--- config.mk ---
export PLATFORM = asap7
export DESIGN_NAME = tnew_pipe_tracker
export DESIGN_NICKNAME = d
export VERILOG_FILES = /design/src/rtl/tnew_pipe_tracker.sv
export SDC_FILE = /design/constraint.sdc
export NUM_CORES = 1
export LEC_CHECK = 0
export ABC_AREA = 1
export BUFFER_PORTS_ARGS = -buffer_cell BUFx2_ASAP7_75t_R
export CAP_MARGIN = 0
export CORE_ASPECT_RATIO = 0.9
export CORE_MARGIN = 2.5
export CORE_UTILIZATION = 55
export CORNER = TC
export DETAILED_ROUTE_END_ITERATION = 8
export GPL_TIMING_DRIVEN = 0
export PLACE_DENSITY = 0.9
export SLEW_MARGIN = 20
export SYNTH_ARGS = -nofsm -noshare
export SYNTH_HDL_FRONTEND = slang
export SYNTH_SLANG_ARGS = --single-unit
--- constraint.sdc ---
# times in ps, capacitances in fF
create_clock -name clk -period 330 [get_ports clk]
set_input_delay 33 -clock clk [delete_from_list [all_inputs] [get_ports clk]]
set_output_delay 33 -clock clk [all_outputs]
set_load 1 [all_outputs]
--- src/rtl/tnew_pipe_tracker.sv ---
// Tracks destination register and T_new for each instruction from D through E, M and W,
// and produces D-stage forwarding selects plus stall/bubble statistics.
// Latency: D -> E one edge, E -> M one edge, M -> W one edge; FwdSel is combinational.
// Backpressure: Stall (or Flush_E) injects a bubble into E; E/M/W never hold.
// Ports:
//   clk, reset (async active-low)
//   RegWrite_D/T_new_D       : destination register and T_new of the D instruction
//   Stall, Flush_E           : either one bubbles E on the next edge
//   RegRead0_D/RegRead1_D    : D-stage read registers for forwarding lookup
//   RegWrite_EX/T_new_EX, RegWrite_Mem/T_new_Mem, RegWrite_WB : stage contents
//   FwdSel0/FwdSel1          : 0 = RF, 1 = E, 2 = M, 3 = W
//   stall_cnt/bubble_cnt     : saturating statistics counters
module tnew_pipe_tracker #(
  parameter int REG_W  = 5,
  parameter int TNEW_W = 3,
  parameter int CNT_W  = 16
) (
  input  logic              clk,
  input  logic              reset,
  input  logic [REG_W-1:0]  RegWrite_D,
  input  logic [TNEW_W-1:0] T_new_D,
  input  logic              Stall,
  input  logic              Flush_E,
  input  logic [REG_W-1:0]  RegRead0_D,
  input  logic [REG_W-1:0]  RegRead1_D,
  output logic [REG_W-1:0]  RegWrite_EX,
  output logic [TNEW_W-1:0] T_new_EX,
  output logic [REG_W-1:0]  RegWrite_Mem,
  output logic [TNEW_W-1:0] T_new_Mem,
  output logic [REG_W-1:0]  RegWrite_WB,
  output logic [1:0]        FwdSel0,
  output logic [1:0]        FwdSel1,
  output logic [CNT_W-1:0]  stall_cnt,
  output logic [CNT_W-1:0]  bubble_cnt
);

  logic              bubble;
  logic [TNEW_W-1:0] t_new_load;

  assign bubble = Stall | Flush_E;
  // An instruction that writes nothing carries T_new 0 so the W/M matches stay clean.
  assign t_new_load = (RegWrite_D == '0) ? '0 : T_new_D;

  // Saturating decrement: a result that already exists stays at 0, never wraps.
  function automatic logic [TNEW_W-1:0] dec(input logic [TNEW_W-1:0] x);
    return (x == '0) ? '0 : x - TNEW_W'(1);
  endfunction

  // Nearest ready stage wins. An E match that is not ready yet falls through to
  // older stages; the stall unit stalls that case, but the result stays deterministic.
  // W T_new is not kept: anything reaching W is treated as available.
  function automatic logic [1:0] fwd_sel(input logic [REG_W-1:0] r);
    if (r == '0)                                     return 2'd0;
    else if (r == RegWrite_EX  && T_new_EX  == '0)   return 2'd1;
    else if (r == RegWrite_Mem && T_new_Mem == '0)   return 2'd2;
    else if (r == RegWrite_WB)                       return 2'd3;
    else                                             return 2'd0;
  endfunction

  assign FwdSel0 = fwd_sel(RegRead0_D);
  assign FwdSel1 = fwd_sel(RegRead1_D);

  always_ff @(posedge clk or negedge reset) begin
    if (!reset) begin
      RegWrite_EX  <= '0;
      T_new_EX     <= '0;
      RegWrite_Mem <= '0;
      T_new_Mem    <= '0;
      RegWrite_WB  <= '0;
    end else begin
      if (bubble) begin
        RegWrite_EX <= '0;
        T_new_EX    <= '0;
      end else begin
        RegWrite_EX <= RegWrite_D;
        T_new_EX    <= t_new_load;
      end
      RegWrite_Mem <= RegWrite_EX;
      T_new_Mem    <= dec(T_new_EX);
      RegWrite_WB  <= RegWrite_Mem;
    end
  end

  // Stall and Flush_E on the same edge produce a single bubble.
  always_ff @(posedge clk or negedge reset) begin
    if (!reset) begin
      stall_cnt  <= '0;
      bubble_cnt <= '0;
    end else begin
      if (Stall && stall_cnt != {CNT_W{1'b1}})
        stall_cnt <= stall_cnt + CNT_W'(1);
      if (bubble && bubble_cnt != {CNT_W{1'b1}})
        bubble_cnt <= bubble_cnt + CNT_W'(1);
    end
  end

endmodule

# Word level (Yosys, flattened, before mapping)
# Cells that the tools add are included.
op_classes:
  n_bitwise: 1
  eq_ne: 8
  n_reduce_logical: 11
  mux: 12
  add_sub_neg: 3
op_table:
  columns: ["cell", "count"]
  rows:
  - ["$add 16x1->16 const B", 2]
  - ["$ne 16x16->1 const B", 2]
  - ["$eq 5x5->1", 6]
  - ["$mux 2", 8]
  - ["$logic_not 5->1", 3]
  - ["$mux 3", 3]
  - ["$logic_and 1x1->1", 6]
  - ["$logic_not 3->1", 2]
  - ["$mux 5", 1]
  - ["$sub 3x1->3 const B", 1]
  - ["$or 1x1->1", 1]
word_totals:
  out_inout_bits: 57
  input_bits: 22
  elab_cells: 42
  ff_bits: 53

# Longest topological paths before layout
# Gate-level depths: netlist of run 1.
depth:
  ltp_word: 5
  ltp_mapped: 10
  depth_no_buf: 9

# Worst setup path before layout of run 1
# No wires, ideal clock.
synth_path:
  path_type: "register -> register"
  from: "register stall_cnt[0]"
  to: "register stall_cnt[9]"
  path_stages_with_launch: 8
  setup_slack_ps: 26.0
  t_required_ps: 311.1
  t_arrival_ps: 285.0
  synth_period_minus_slack_ps: 304.0
  setup_ps: 18.9
  path_buffers: 1
  cell_sequence: "DFFASRHQNx1 > NOR2x1 > NAND3x1 > NOR3x1 > NAND3x2 > BUFx4f > NAND2x1 > XOR2x2"
synth_via:
  elab_chain_len: 2
  elab_cells_between_ends: 3
  classes_between: "1 x add/sub; 1 x eq/ne; 1 x reduce/logical"
synth_lines:
  columns: ["element", "line_no", "rtl"]
  rows:
  - ["start: declaration", "33", "output logic [CNT_W-1:0] stall_cnt,"]
  - ["start signal: assignment", "91", "stall_cnt <= stall_cnt + CNT_W'(1);"]
  - ["branches (longest 2 deep; another with $add 16x1->16)", null, null]
# Parallel ways; which one is timed is not known.
# A chain may end at the register's enable or synchronous reset.

# Final worst setup path of run 1
layout_path:
  from: "register bubble_cnt[0]"
  to: "register bubble_cnt[14]"
layout_via:
  elab_chain_len: 2
  elab_cells_between_ends: 3
  classes_between: "1 x add/sub; 1 x eq/ne; 1 x reduce/logical"
layout_lines:
  columns: ["element", "line_no", "rtl"]
  rows:
  - ["start: declaration", "34", "output logic [CNT_W-1:0] bubble_cnt"]
  - ["start signal: assignment", "93", "bubble_cnt <= bubble_cnt + CNT_W'(1);"]
  - ["branches (longest 2 deep; another with $add 16x1->16)", null, null]
# Parallel ways; which one is timed is not known.

==> Flow_metrics.wiki, run 1 <==
{| class="wikitable"
! Metric !! Value
|-
| Run status || complete, no violations
|-
| Number of pins with negative max-slew slack in the final report || 0
|-
| Unrepaired setup endpoints after global routing || false
|-
| Internal power summed over all cells || 0.410 mW
|-
| Power Density || 11000 nW/µm²
|-
| Root buf cell || BUFx2
|-
| Highest net fanout along the worst path || 10
|-
| Clock sink total || 53
|-
| Maximum clock path buffer count || 2
|-
| Wire length of the first global-routing pass || 1.56 mm
|-
| Inserted Clock Buffers || 5
|-
| Post-layout total power || 0.672 mW
|-
| Data required, critical path || 370 ps
|-
| Total Routed Length || 1.01 mm
|-
| Average cell area after synthesis || 0.141 µm²
|-
| Distinct cell type count after synthesis || 33
|-
| Ports placed on the boundary || 79
|-
| Worst voltage drop across the vdd grid || 0.00397 V
|-
| Xor and xnor area share after synthesis || 15.6%
|-
| Initial Util || 57.5%
|-
| Setup TNS || 0 ps
|-
| Area enclosed by the die boundary || 210 µm²
|-
| Share of the synthesized area in compound gates (AO/OA/AOI/OAI) || 7.18%
|-
| Critical path class || flip-flop to flip-flop
|-
| Synth-to-Final Area Change || 24.3%
|-
| Clk network pwr share || 15.8%
|-
| Length of the first detailed-routing pass in iterations || 3
|-
| Routed vias/inst || 5.88
|-
| Actual slew at the worst max-slew pin || 240 ps
|-
| CTS tree || done
|-
| Depth of the CTS H-tree || 2
|-
| Setup violation total in the final timing report || 0
|-
| Netlist Area Pre-Place || 49.3 µm²
|-
| Clock insertion delay at the later pin of the skew report || 59 ps
|-
| Sequential fraction of the synthesis area || 40.7%
|-
| Number of core rows || 32
|-
| Worst hold slack || 4.59 ps
|-
| Pin count of the biggest net entering global routing || 54
|-
| Worst path arrival time || 360 ps
|-
| Remaining number of nets flagged by the antenna check after routing || 0
|-
| Leakage power || 43.7 nW
|-
| Part of the total power dissipated in combinational logic || 46.2%
|-
| Clock tree skew after final layout || 6.99 ps
|-
| Fillers || 451
|-
| Post-synthesis share of cell area spent on and, or, nand and nor gates || 28.3%
|-
| Worst min path class || input pin to flip-flop
|-
| Achievable frequency || 3130 MHz
|-
| Antenna Cells || 0
|-
| Iteration-0 DRC Markers || 87
|-
| IO Port Bufs || 78
|-
| Number of global-route vias before repair || 3175
|-
| Register share of total power || 38.0%
|-
| Fraction of layout instances using a drive strength above 1 || 37.4%
|-
| Die width || 15.0 µm
|-
| Post-DP HPWL || 821 µm
|-
| Total global-route track usage || 5.70%
|-
| Core Area || 85.8 µm²
|-
| Clk pin slew, worst setup/hold paths || 45 ps
|-
| Number of storage elements in the synthesis netlist || 53
|-
| Cell type contributing the most total cell area after synthesis || DFFASRHQNx1
|-
| Synthesized netlist cell count || 349
|-
| Critical Path Sink Type || flip-flop
|-
| Post-layout instance area || 61.3 µm²
|-
| Height of the chip || 14.0 µm
|-
| Adder-cell share of the synthesized area || 0%
|-
| Final layout net count || 521
|-
| Vias || 3318
|-
| Total placed instance area || 59.2 µm²
|-
| Ratio of final minimum period to clock period || 96.9%
|-
| Crit path time final || 320 ps
|-
| Routed wire length per instance || 1.78 µm
|-
| Final hold violation count || 0
|-
| Cells taking the most area after synthesis || DFFASRHQNx1, XOR2x2, NOR2x1
|-
| Max capacitance violation total || 0
|-
| Main combinational cell family by area after synthesis || simple AND/OR/NAND/NOR gates
|-
| Switching power share of the total || 38.9%
|-
| Reported net switching power || 0.262 mW
|-
| Worst slew margin || 25.0%
|-
| Global placement routability congestion || 0.550
|-
| Remaining routing DRC violations || 0
|-
| Synth top area share || 40.7%
|-
| Startpoint type of the worst setup path || flip-flop
|-
| Yosys warns || 1
|-
| Remaining global-route overflow || 0
|}
## power groups by stage
stage | Combinational, mW | Sequential (mW) | Clock (mW)
after floorplan | 0.225 | 0.257 | 0
after global placement | 0.296 | 0.261 | 0
after detailed placement | 0.300 | 0.263 | 0
after CTS | 0.311 | 0.257 | 0.108
after global routing | 0.329 | 0.259 | 0.112
final | 0.310 | 0.255 | 0.106
## placed cells by master (no fill, tap or decap), types with 2 or more instances in the layout
cell type	netlist	routed
BUFx2	2	96
INVx1	70	70
DFFASRHQNx1	53	53
TIEHIx1	1	53
NOR2x1	44	44
XOR2x2	36	36
NAND2x1	33	33
AND3x1	16	15
XNOR2x2	12	12
OAI21x1	12	12
AOI21x1	10	10
AND2x2	9	9
NAND3x1	7	6
NAND2x2	6	6
OA21x2	5	5
AND4x1	4	4
AO21x1	4	4
NOR3x1	4	3
NAND3x2	2	3
NOR2x2	3	3
INVx2	2	2
OR5x1	2	2
OR4x1	2	2
BUFx8	0	2
BUFx3	0	2
## synthesized netlist by cell type (all sizes together)
library cell / n
INV: 73
DFFASRHQN: 53
NOR2: 47
NAND2: 39
XOR2: 36
AND3: 16
OAI21: 12
XNOR2: 12
AOI21: 10
AND2: 9
NAND3: 9
BUF: 5
OA21: 5
AND4: 4
AO21: 4
NOR3: 4
OR4: 3
OR2: 2
OR5: 2
AND5: 1
OA211: 1
OR3: 1
TIEHI: 1
## routing by layer
layer  vias up  global-route usage, %  routed length, µm
M1        1297                      -                  -
M2        1811                   11.2                355
M3         166                   11.6                494
M4          44                   3.18                111
M5           0                   1.71                 45
M6           0                      0                  0
M7           -                      0                  0
## critical path: stages, from the launching register on
cell	delay, ps
DFFASRHQNx1	87
NOR2x2	24
NAND2x2	25
NOR2x2	22
NAND2x2	21
NOR2x2	28
OR2x2	32
BUFx6f	22
BUFx12f	23
OAI21x1	14
## flip-flops by register name, indices dropped and copies added, names as in the netlist
register	flops
T_new_Mem	3
stall_cnt	16
bubble_cnt	16
RegWrite_Mem	5
RegWrite_WB	5
T_new_EX	3
RegWrite_EX	5
## layout make-up
cell class                      count  area [µm²]  share of cell area, %
Buffer                              5       0.671                   1.09
Clock buffer                        8       0.919                   1.50
Inverter                           73        3.32                   5.42
Multi-Input combinational cell    217        25.5                   41.5
Sequential cell                    53        20.1                   32.8
Tap cell                           64        1.87                   3.04
Tie cell                           53        2.32                   3.78
Timing Repair Buffer               91        6.66                   10.9
## repair_timing
| action | 4_1_cts | 5_1_grt |
|---|---|---|
| hold endpoints to repair | 8 | 0 |
| setup buffers | 0 | 2 |
| setup endpoints to repair | 5 | 5 |
| pin swaps | 1 | 0 |
| hold buffers | 11 | 0 |
| gates resized for setup | 2 | 1 |
## worst paths after layout
check,from,endpoint,slack (ps),depth (start not counted)
max in group asynchronous,reset,RegWrite_WB[2],262,1
worst max-delay path,bubble_cnt[0],bubble_cnt[14],10,9
worst min register to register,RegWrite_EX[1],RegWrite_Mem[1],61,1
worst max register to register,bubble_cnt[0],bubble_cnt[14],10,9
worst min-delay path,RegWrite_D[2],RegWrite_EX[2],5,3
min in group asynchronous,reset,stall_cnt[2],11,1
## stage by stage
step | utilization (%) | instances | setup WS, ps
floorplan | - | 401 | 26.0
global placement | 68.9 | 543 | 3.93
detailed placement | 68.9 | 543 | -1.73
CTS | 71.2 | 562 | 6.68
global route | 71.4 | 564 | 1.40
finish | 71.4 | 564 | 10.2
## cells by family after synthesis
| family | count (synthesis) |
|---|---|
| AO/OA/AOI/OAI | 32 |
| XOR/XNOR | 48 |
| buffers and inverters | 78 |
| flip-flops | 53 |
| other | 1 |
| AND/OR/NAND/NOR | 137 |
(Power assumes the default switching activity.)
==> run 2: changes to the inputs <==
PLACE_DENSITY = 0.81   (was 0.9)
==> run 2 against run 1 <==
Cell area up 1.1%. First-iteration DRC count fell by 23%. Clock power down 17%. Register-to-register slack better by 4 ps. Combinational power is 2% higher. Routed wire length is 3.6% lower. Largest cell class unchanged.
==> Flow_metrics.wiki, run 2 (synthesized netlist as in run 1, its figures left out) <==
{| class="wikitable"
! Metric !! Value
|-
| Pin count of the biggest net entering global routing || 54 (unchanged)
|-
| Depth of the CTS H-tree || 2 (unchanged)
|-
| Area of all sequential standard cells || 20.1 µm² (unchanged)
|-
| Final hold violation count || 0 (unchanged)
|-
| CP delay by family, top || simple AND/OR/NAND/NOR gates
|-
| Clock tree skew after final layout || 6.79 ps (-0.195 ps)
|-
| Unrepaired setup endpoints after global routing || false
|-
| Leakage power || 44.5 nW (+1.8%)
|-
| Data required, critical path || 371 ps (about the same)
|-
| Number of core rows || 32 (unchanged)
|-
| Critical path's most frequent cell || NOR2x2
|-
| Worst min path class || input pin to flip-flop
|-
| Fillers || 475 (+5.3%)
|-
| Remaining number of nets flagged by the antenna check after routing || 0 (unchanged)
|-
| Global Route M3 Usage || 11.2% (-0.37 points)
|-
| Ratio of final minimum period to clock period || 95.7% (-1.2 points)
|-
| Fraction of layout instances using a drive strength above 1 || 37.9% (+0.54 points)
|-
| Setup violation total in the final timing report || 0 (unchanged)
|-
| Top flop regs || bubble_cnt (16), stall_cnt (16)
|-
| Total placed instance area || 59.2 µm² (unchanged)
|-
| Setup TNS || 0 ps (unchanged)
|-
| Iteration-0 DRC Markers || 67 (-23%)
|-
| IO Port Bufs || 78 (unchanged)
|-
| Remaining routing DRC violations || 0 (unchanged)
|-
| Final layout net count || 527 (+1.2%)
|-
| Ports placed on the boundary || 79 (unchanged)
|-
| Height of the chip || 14.0 µm (unchanged)
|-
| Maximum clock path buffer count || 2 (unchanged)
|-
| Initial Util || 57.5% (unchanged)
|-
| Grt M4 use || 2.85% (-0.33 points)
|-
| Worst voltage drop across the vdd grid || 0.00456 V (+15%)
|-
| Die width || 15.0 µm (unchanged)
|-
| Global placement routability congestion || 0.537 (-2.5%)
|-
| Worst slew margin || 79.7% (+55 points)
|-
| Clock sink total || 53 (unchanged)
|-
| GRT busiest layer || M3
|-
| Critical path class || flip-flop to flip-flop
|-
| Length of the first detailed-routing pass in iterations || 2 (-1)
|-
| Number of global-route vias before repair || 3205 (+0.94%)
|-
| CTS tree || done
|-
| Remaining global-route overflow || 0 (unchanged)
|-
| Most frequent cells in the layout || BUFx2, INVx1, DFFASRHQNx1, TIEHIx1, NOR2x1
|-
| Area used by multi-input combinational logic || 25.5 µm² (about the same)
|-
| Routed vias/inst || 5.75 (-2.3%)
|-
| Number of cells on the critical path || 9 (unchanged)
|-
| Clock insertion delay at the later pin of the skew report || 59 ps (about the same)
|-
| Worst path bufs/invs || 2 (unchanged)
|-
| M2 track utilization from global routing || 11.2% (-0.074 points)
|-
| Total Routed Length || 970 µm (-3.6%)
|-
| Path depth of the worst reg2reg path || 9 (unchanged)
|-
| Worst hold slack || 4.52 ps (-0.0751 ps)
|-
| Critical Path Sink Type || flip-flop
|-
| Root buf cell || BUFx2
|-
| Post-DP HPWL || 805 µm (-1.9%)
|-
| Longest individual stage delay on the worst path || 82 ps (-5 ps)
|-
| Area enclosed by the die boundary || 210 µm² (unchanged)
|-
| Achievable frequency || 3170 MHz (+1.3%)
|-
| Max capacitance violation total || 0 (unchanged)
|-
| Wire length of the first global-routing pass || 1.54 mm (-1.3%)
|-
| Commonest non-fill, non-tap cell in the layout || BUFx2
|-
| Crit path time final || 316 ps (-4.09 ps)
|-
| Startpoint type of the worst setup path || flip-flop
|-
| Ordered list of cells on the worst path || NOR2x2, NAND2x2, NOR2x2, NAND2x2, NOR2x2, OR2x2, BUFx6f, BUFx12f, OAI21x1
|-
| Worst path arrival time || 356 ps (-4 ps)
|-
| Inserted Clock Buffers || 5 (unchanged)
|-
| Number of stages on the worst hold path || 3 (unchanged)
|-
| Clk pin slew, worst setup/hold paths || 47 ps (+2 ps)
|-
| Core Area || 85.8 µm² (unchanged)
|-
| Total global-route track usage || 5.61% (-0.087 points)
|-
| Critical-path top delay cell || DFFASRHQNx1
|-
| Routed wire length per instance || 1.70 µm (-4.6%)
|-
| Power Density || 10600 nW/µm² (-3.3%)
|-
| Antenna Cells || 0 (unchanged)
|-
| Run status || complete, no violations
|-
| Synth-to-Final Area Change || 25.7%
|-
| Vias || 3276 (-1.3%)
|-
| Number of pins with negative max-slew slack in the final report || 0 (unchanged)
|-
| Highest net fanout along the worst path || 10 (unchanged)
|-
| Actual slew at the worst max-slew pin || 64.8 ps (-175 ps)
|-
| Post-layout instance area || 62.0 µm² (+1.1%)
|}
[run 2: changes by cell type in the layout (fill, tap and decap cells not counted), sizes merged]
cell and change:
INV +1, BUF +5
[run 2: power breakdown]
part,switching (mW),leakage [nW],internal (mW)
combinational,0.158,34.9,0.158
clock,0.0580,0.725,0.0299
sequential,0.0448,8.88,0.209
total,0.260,44.5,0.396
[run 2: metrics by stage]
stage               utilization (%)  std cells  setup slack [ps]  total power, mW
floorplan                         -        401              26.0            0.482
global placement               68.9        543              2.73            0.557
detailed placement             68.9        543             -1.09            0.562
CTS                            70.9        562              7.59            0.654
global route                   72.2        570              1.89            0.685
finish                         72.2        570              14.3            0.657
[run 2: tightest hold or removal path, cell delays in order]
cell	delay, ps
BUFx2	15
BUFx2	18
AND2x2	19
[run 2: routing by layer]
layer | routed length [µm] | up-vias
M5 | 53 | 0
M1 | - | 1308
M3 | 466 | 149
M7 | 0 | -
M2 | 351 | 1769
M6 | 0 | 0
M4 | 99 | 50
[run 2: timing repair]
| item | 4_1_cts | 5_1_grt |
|---|---|---|
| hold buffers | 11 | 4 |
| gates resized for setup | 2 | 0 |
| setup endpoints to repair | 5 | 5 |
| pin swaps | 1 | 0 |
| endpoints found under the hold margin | 8 | 23 |
| setup buffers | 0 | 2 |
[run 2: final timing paths]
check	startpoint	to	slack, ps
worst max-delay path	bubble_cnt[1]	bubble_cnt[7]	14
worst min register to register	RegWrite_EX[0]	RegWrite_Mem[0]	61
max in group asynchronous	reset	bubble_cnt[10]	262
min in group asynchronous	reset	stall_cnt[6]	10
worst min-delay path	RegWrite_D[2]	RegWrite_EX[2]	5
worst max register to register	bubble_cnt[1]	bubble_cnt[7]	14
[run 2: cell type report]
type                    instances  share of cell area, %
well taps                      64                   3.01
flip-flops and latches         53                   32.4
tie cells                      53                   3.74
inverters                      73                   5.36
multi-input cells             217                   41.1
plain buffers                   5                   1.08
repair buffers                 97                   12.3
clock inverters                 1                  0.118
clock buffers                   7                  0.988
==> run 3: changes to the inputs <==
CTS_BUF_LIST = BUFx2_ASAP7_75t_R   (was unset)
==> run 3 against run 2 <==
Routed wire length fell by 0.21%. Cell area fell by 0.19%. Setup slack got worse by 0.057 ps. Worst hold slack improved by 0.19 ps. Die area did not move. Sequential power barely moved. Utilization fell by 0.14 points. Critical path depth did not move. Critical path type unchanged. Sequential cell count did not move. Maximum frequency barely moved. Combinational power barely moved. Register-to-register slack barely moved.
==> Flow_metrics.wiki, run 3 (synthesized netlist as in run 1, its figures left out) <==
{| class="wikitable"
! Metric !! Value
|-
| Remaining routing DRC violations || 0 (unchanged)
|-
| Worst slew margin || 79.8% (about the same)
|-
| Number of global-route vias before repair || 3203 (-0.062%)
|-
| Path depth of the worst reg2reg path || 9 (unchanged)
|-
| Total global-route track usage || 5.60% (-0.0065 points)
|-
| Run status || complete, no violations
|-
| Die width || 15.0 µm (unchanged)
|-
| Ratio of final minimum period to clock period || 95.7% (about the same)
|-
| Number of pins with negative max-slew slack in the final report || 0 (unchanged)
|-
| Max capacitance violation total || 0 (unchanged)
|-
| Most frequent cells in the layout || BUFx2, INVx1, DFFASRHQNx1, TIEHIx1, NOR2x1
|-
| Power Density || 10500 nW/µm² (-1.3%)
|-
| Crit path time final || 316 ps (+0.0569 ps)
|-
| Worst min path class || input pin to flip-flop
|-
| Data required, critical path || 370 ps (about the same)
|-
| Top flop regs || bubble_cnt (16), stall_cnt (16)
|-
| Fraction of layout instances using a drive strength above 1 || 37.9% (unchanged)
|-
| Clock tree skew after final layout || 7.06 ps (+0.260 ps)
|-
| Min-Delay Startpoint || RegWrite_D[2]
|-
| Launching point of the worst reg2reg path || bubble_cnt[1]
|-
| Vias || 3263 (-0.40%)
|-
| Critical path's most frequent cell || NOR2x2
|-
| Final hold violation count || 0 (unchanged)
|-
| Area of all sequential standard cells || 20.1 µm² (unchanged)
|-
| Root buf cell || BUFx2
|-
| Ordered list of cells on the worst path || NOR2x2, NAND2x2, NOR2x2, NAND2x2, NOR2x2, OR2x2, BUFx6f, BUFx12f, OAI21x1
|-
| Actual slew at the worst max-slew pin || 64.8 ps (-0.0495 ps)
|-
| Setup violation total in the final timing report || 0 (unchanged)
|-
| Number of stages on the worst hold path || 3 (unchanged)
|-
| Highest net fanout along the worst path || 10 (unchanged)
|-
| Post-layout total power || 0.647 mW (-1.5%)
|-
| Total Routed Length || 968 µm (-0.21%)
|-
| Inserted Clock Buffers || 5 (unchanged)
|-
| Longest individual stage delay on the worst path || 82 ps (about the same)
|-
| Initial Util || 57.5% (unchanged)
|-
| Startpoint type of the worst setup path || flip-flop
|-
| Wire length of the first global-routing pass || 1.54 mm (-0.13%)
|-
| Pin count of the biggest net entering global routing || 54 (unchanged)
|-
| Number of core rows || 32 (unchanged)
|-
| CP delay by family, top || simple AND/OR/NAND/NOR gates
|-
| Commonest non-fill, non-tap cell in the layout || BUFx2
|-
| Synth-to-Final Area Change || 25.5%
|-
| Clock insertion delay at the later pin of the skew report || 59 ps (about the same)
|-
| Final layout net count || 527 (unchanged)
|-
| Core Area || 85.8 µm² (unchanged)
|-
| Clock sink total || 53 (unchanged)
|-
| Worst path bufs/invs || 2 (unchanged)
|-
| Post-DP HPWL || 805 µm (unchanged)
|-
| Antenna Cells || 0 (unchanged)
|-
| Achievable frequency || 3170 MHz (about the same)
|-
| Iteration-0 DRC Markers || 68 (+1.5%)
|-
| Height of the chip || 14.0 µm (unchanged)
|-
| Critical-path top delay cell || DFFASRHQNx1
|-
| Critical Path Sink Type || flip-flop
|-
| Maximum clock path buffer count || 2 (unchanged)
|-
| Depth of the CTS H-tree || 2 (unchanged)
|-
| Remaining number of nets flagged by the antenna check after routing || 0 (unchanged)
|-
| CTS tree || done
|-
| Unrepaired setup endpoints after global routing || false
|-
| Worst reg2reg path endpoint || bubble_cnt[7]
|-
| Routed vias/inst || 5.72 (-0.40%)
|-
| Length of the first detailed-routing pass in iterations || 3 (+1)
|-
| Critical path class || flip-flop to flip-flop
|-
| Dpl cells || 543 (unchanged)
|-
| Routed wire length per instance || 1.70 µm (-0.21%)
|-
| Clk pin slew, worst setup/hold paths || 47 ps (about the same)
|-
| Post-route non-filler standard cell count || 570 (unchanged)
|-
| Worst path arrival time || 356 ps (about the same)
|-
| Global placement routability congestion || 0.537 (unchanged)
|-
| Area used by multi-input combinational logic || 25.5 µm² (unchanged)
|-
| Remaining global-route overflow || 0 (unchanged)
|-
| IO Port Bufs || 78 (unchanged)
|-
| Area enclosed by the die boundary || 210 µm² (unchanged)
|-
| Launching element of the worst setup path || bubble_cnt[1]
|-
| Worst voltage drop across the vdd grid || 0.00456 V (about the same)
|-
| FF-to-FF setup slack || 14 ps (about the same)
|-
| Ports placed on the boundary || 79 (unchanged)
|-
| Fillers || 475 (unchanged)
|-
| Leakage power || 44.3 nW (-0.42%)
|-
| Worst min-delay path endpoint || RegWrite_EX[2]
|}
run 3: stage by stage:
stage	setup TNS [ps]	cell area [µm²]	utilization, %	setup WS (ps)	hold slack [ps]
after floorplan	0	51.6	-	26.0	11.8
after global placement	0	59.2	68.9	2.73	52.7
after detailed placement	-1.32	59.2	68.9	-1.09	53.3
after CTS	0	60.8	70.8	7.90	2.58
after global routing	0	61.9	72.1	2.18	0.555
final	0	61.9	72.1	14.3	4.71
run 3: layer usage:
metal  up-vias  GRT usage (%)  wire (µm)
M7           -              0          0
M1        1308              -          -
M6           0              0          0
M3         150           11.2        464
M5           0           2.13         54
M4          51           2.85        101
M2        1754           11.2        348
run 3: worst max-delay path by stage:
stage	endpoint	slack [ps]	cells after the start
after floorplan	stall_cnt[9]	26	7
after global placement	stall_cnt[9]	3	7
after detailed placement	stall_cnt[10]	-1	7
after CTS	stall_cnt[10]	8	7
after global routing	stall_cnt[10]	2	7
final	bubble_cnt[7]	14	9
run 3: final cells by class:
cell class / instances / share of cell area [%]
well taps: 64 / 3.02
tie cells: 53 / 3.75
inverters: 73 / 5.37
repair buffers: 97 / 12.3
plain buffers: 5 / 1.08
multi-input cells: 217 / 41.1
flip-flops and latches: 53 / 32.5
clock buffers: 6 / 0.707
clock inverters: 2 / 0.212
run 3: worst reg2reg max path: stages (launching register included):
cell and delay [ps]:
DFFASRHQNx1 82, NOR2x2 25, NAND2x2 25, NOR2x2 23
NAND2x2 22, NOR2x2 28, OR2x2 33, BUFx6f 22
BUFx12f 24, OAI21x1 15
run 3: report_power, final:
group	total [mW]	internal [mW]	switching [mW]	leakage, nW
registers	0.253	0.209	0.0448	8.88
logic	0.315	0.158	0.158	34.9
clock network	0.0784	0.0206	0.0578	0.537
run 3: repair_timing:
item / CTS / global route
gates resized for setup: 2 / 0
hold endpoints to repair: 8 / 23
pin swaps: 1 / 0
hold buffers: 11 / 4
setup buffers: 0 / 2
endpoints found under the setup margin: 5 / 5
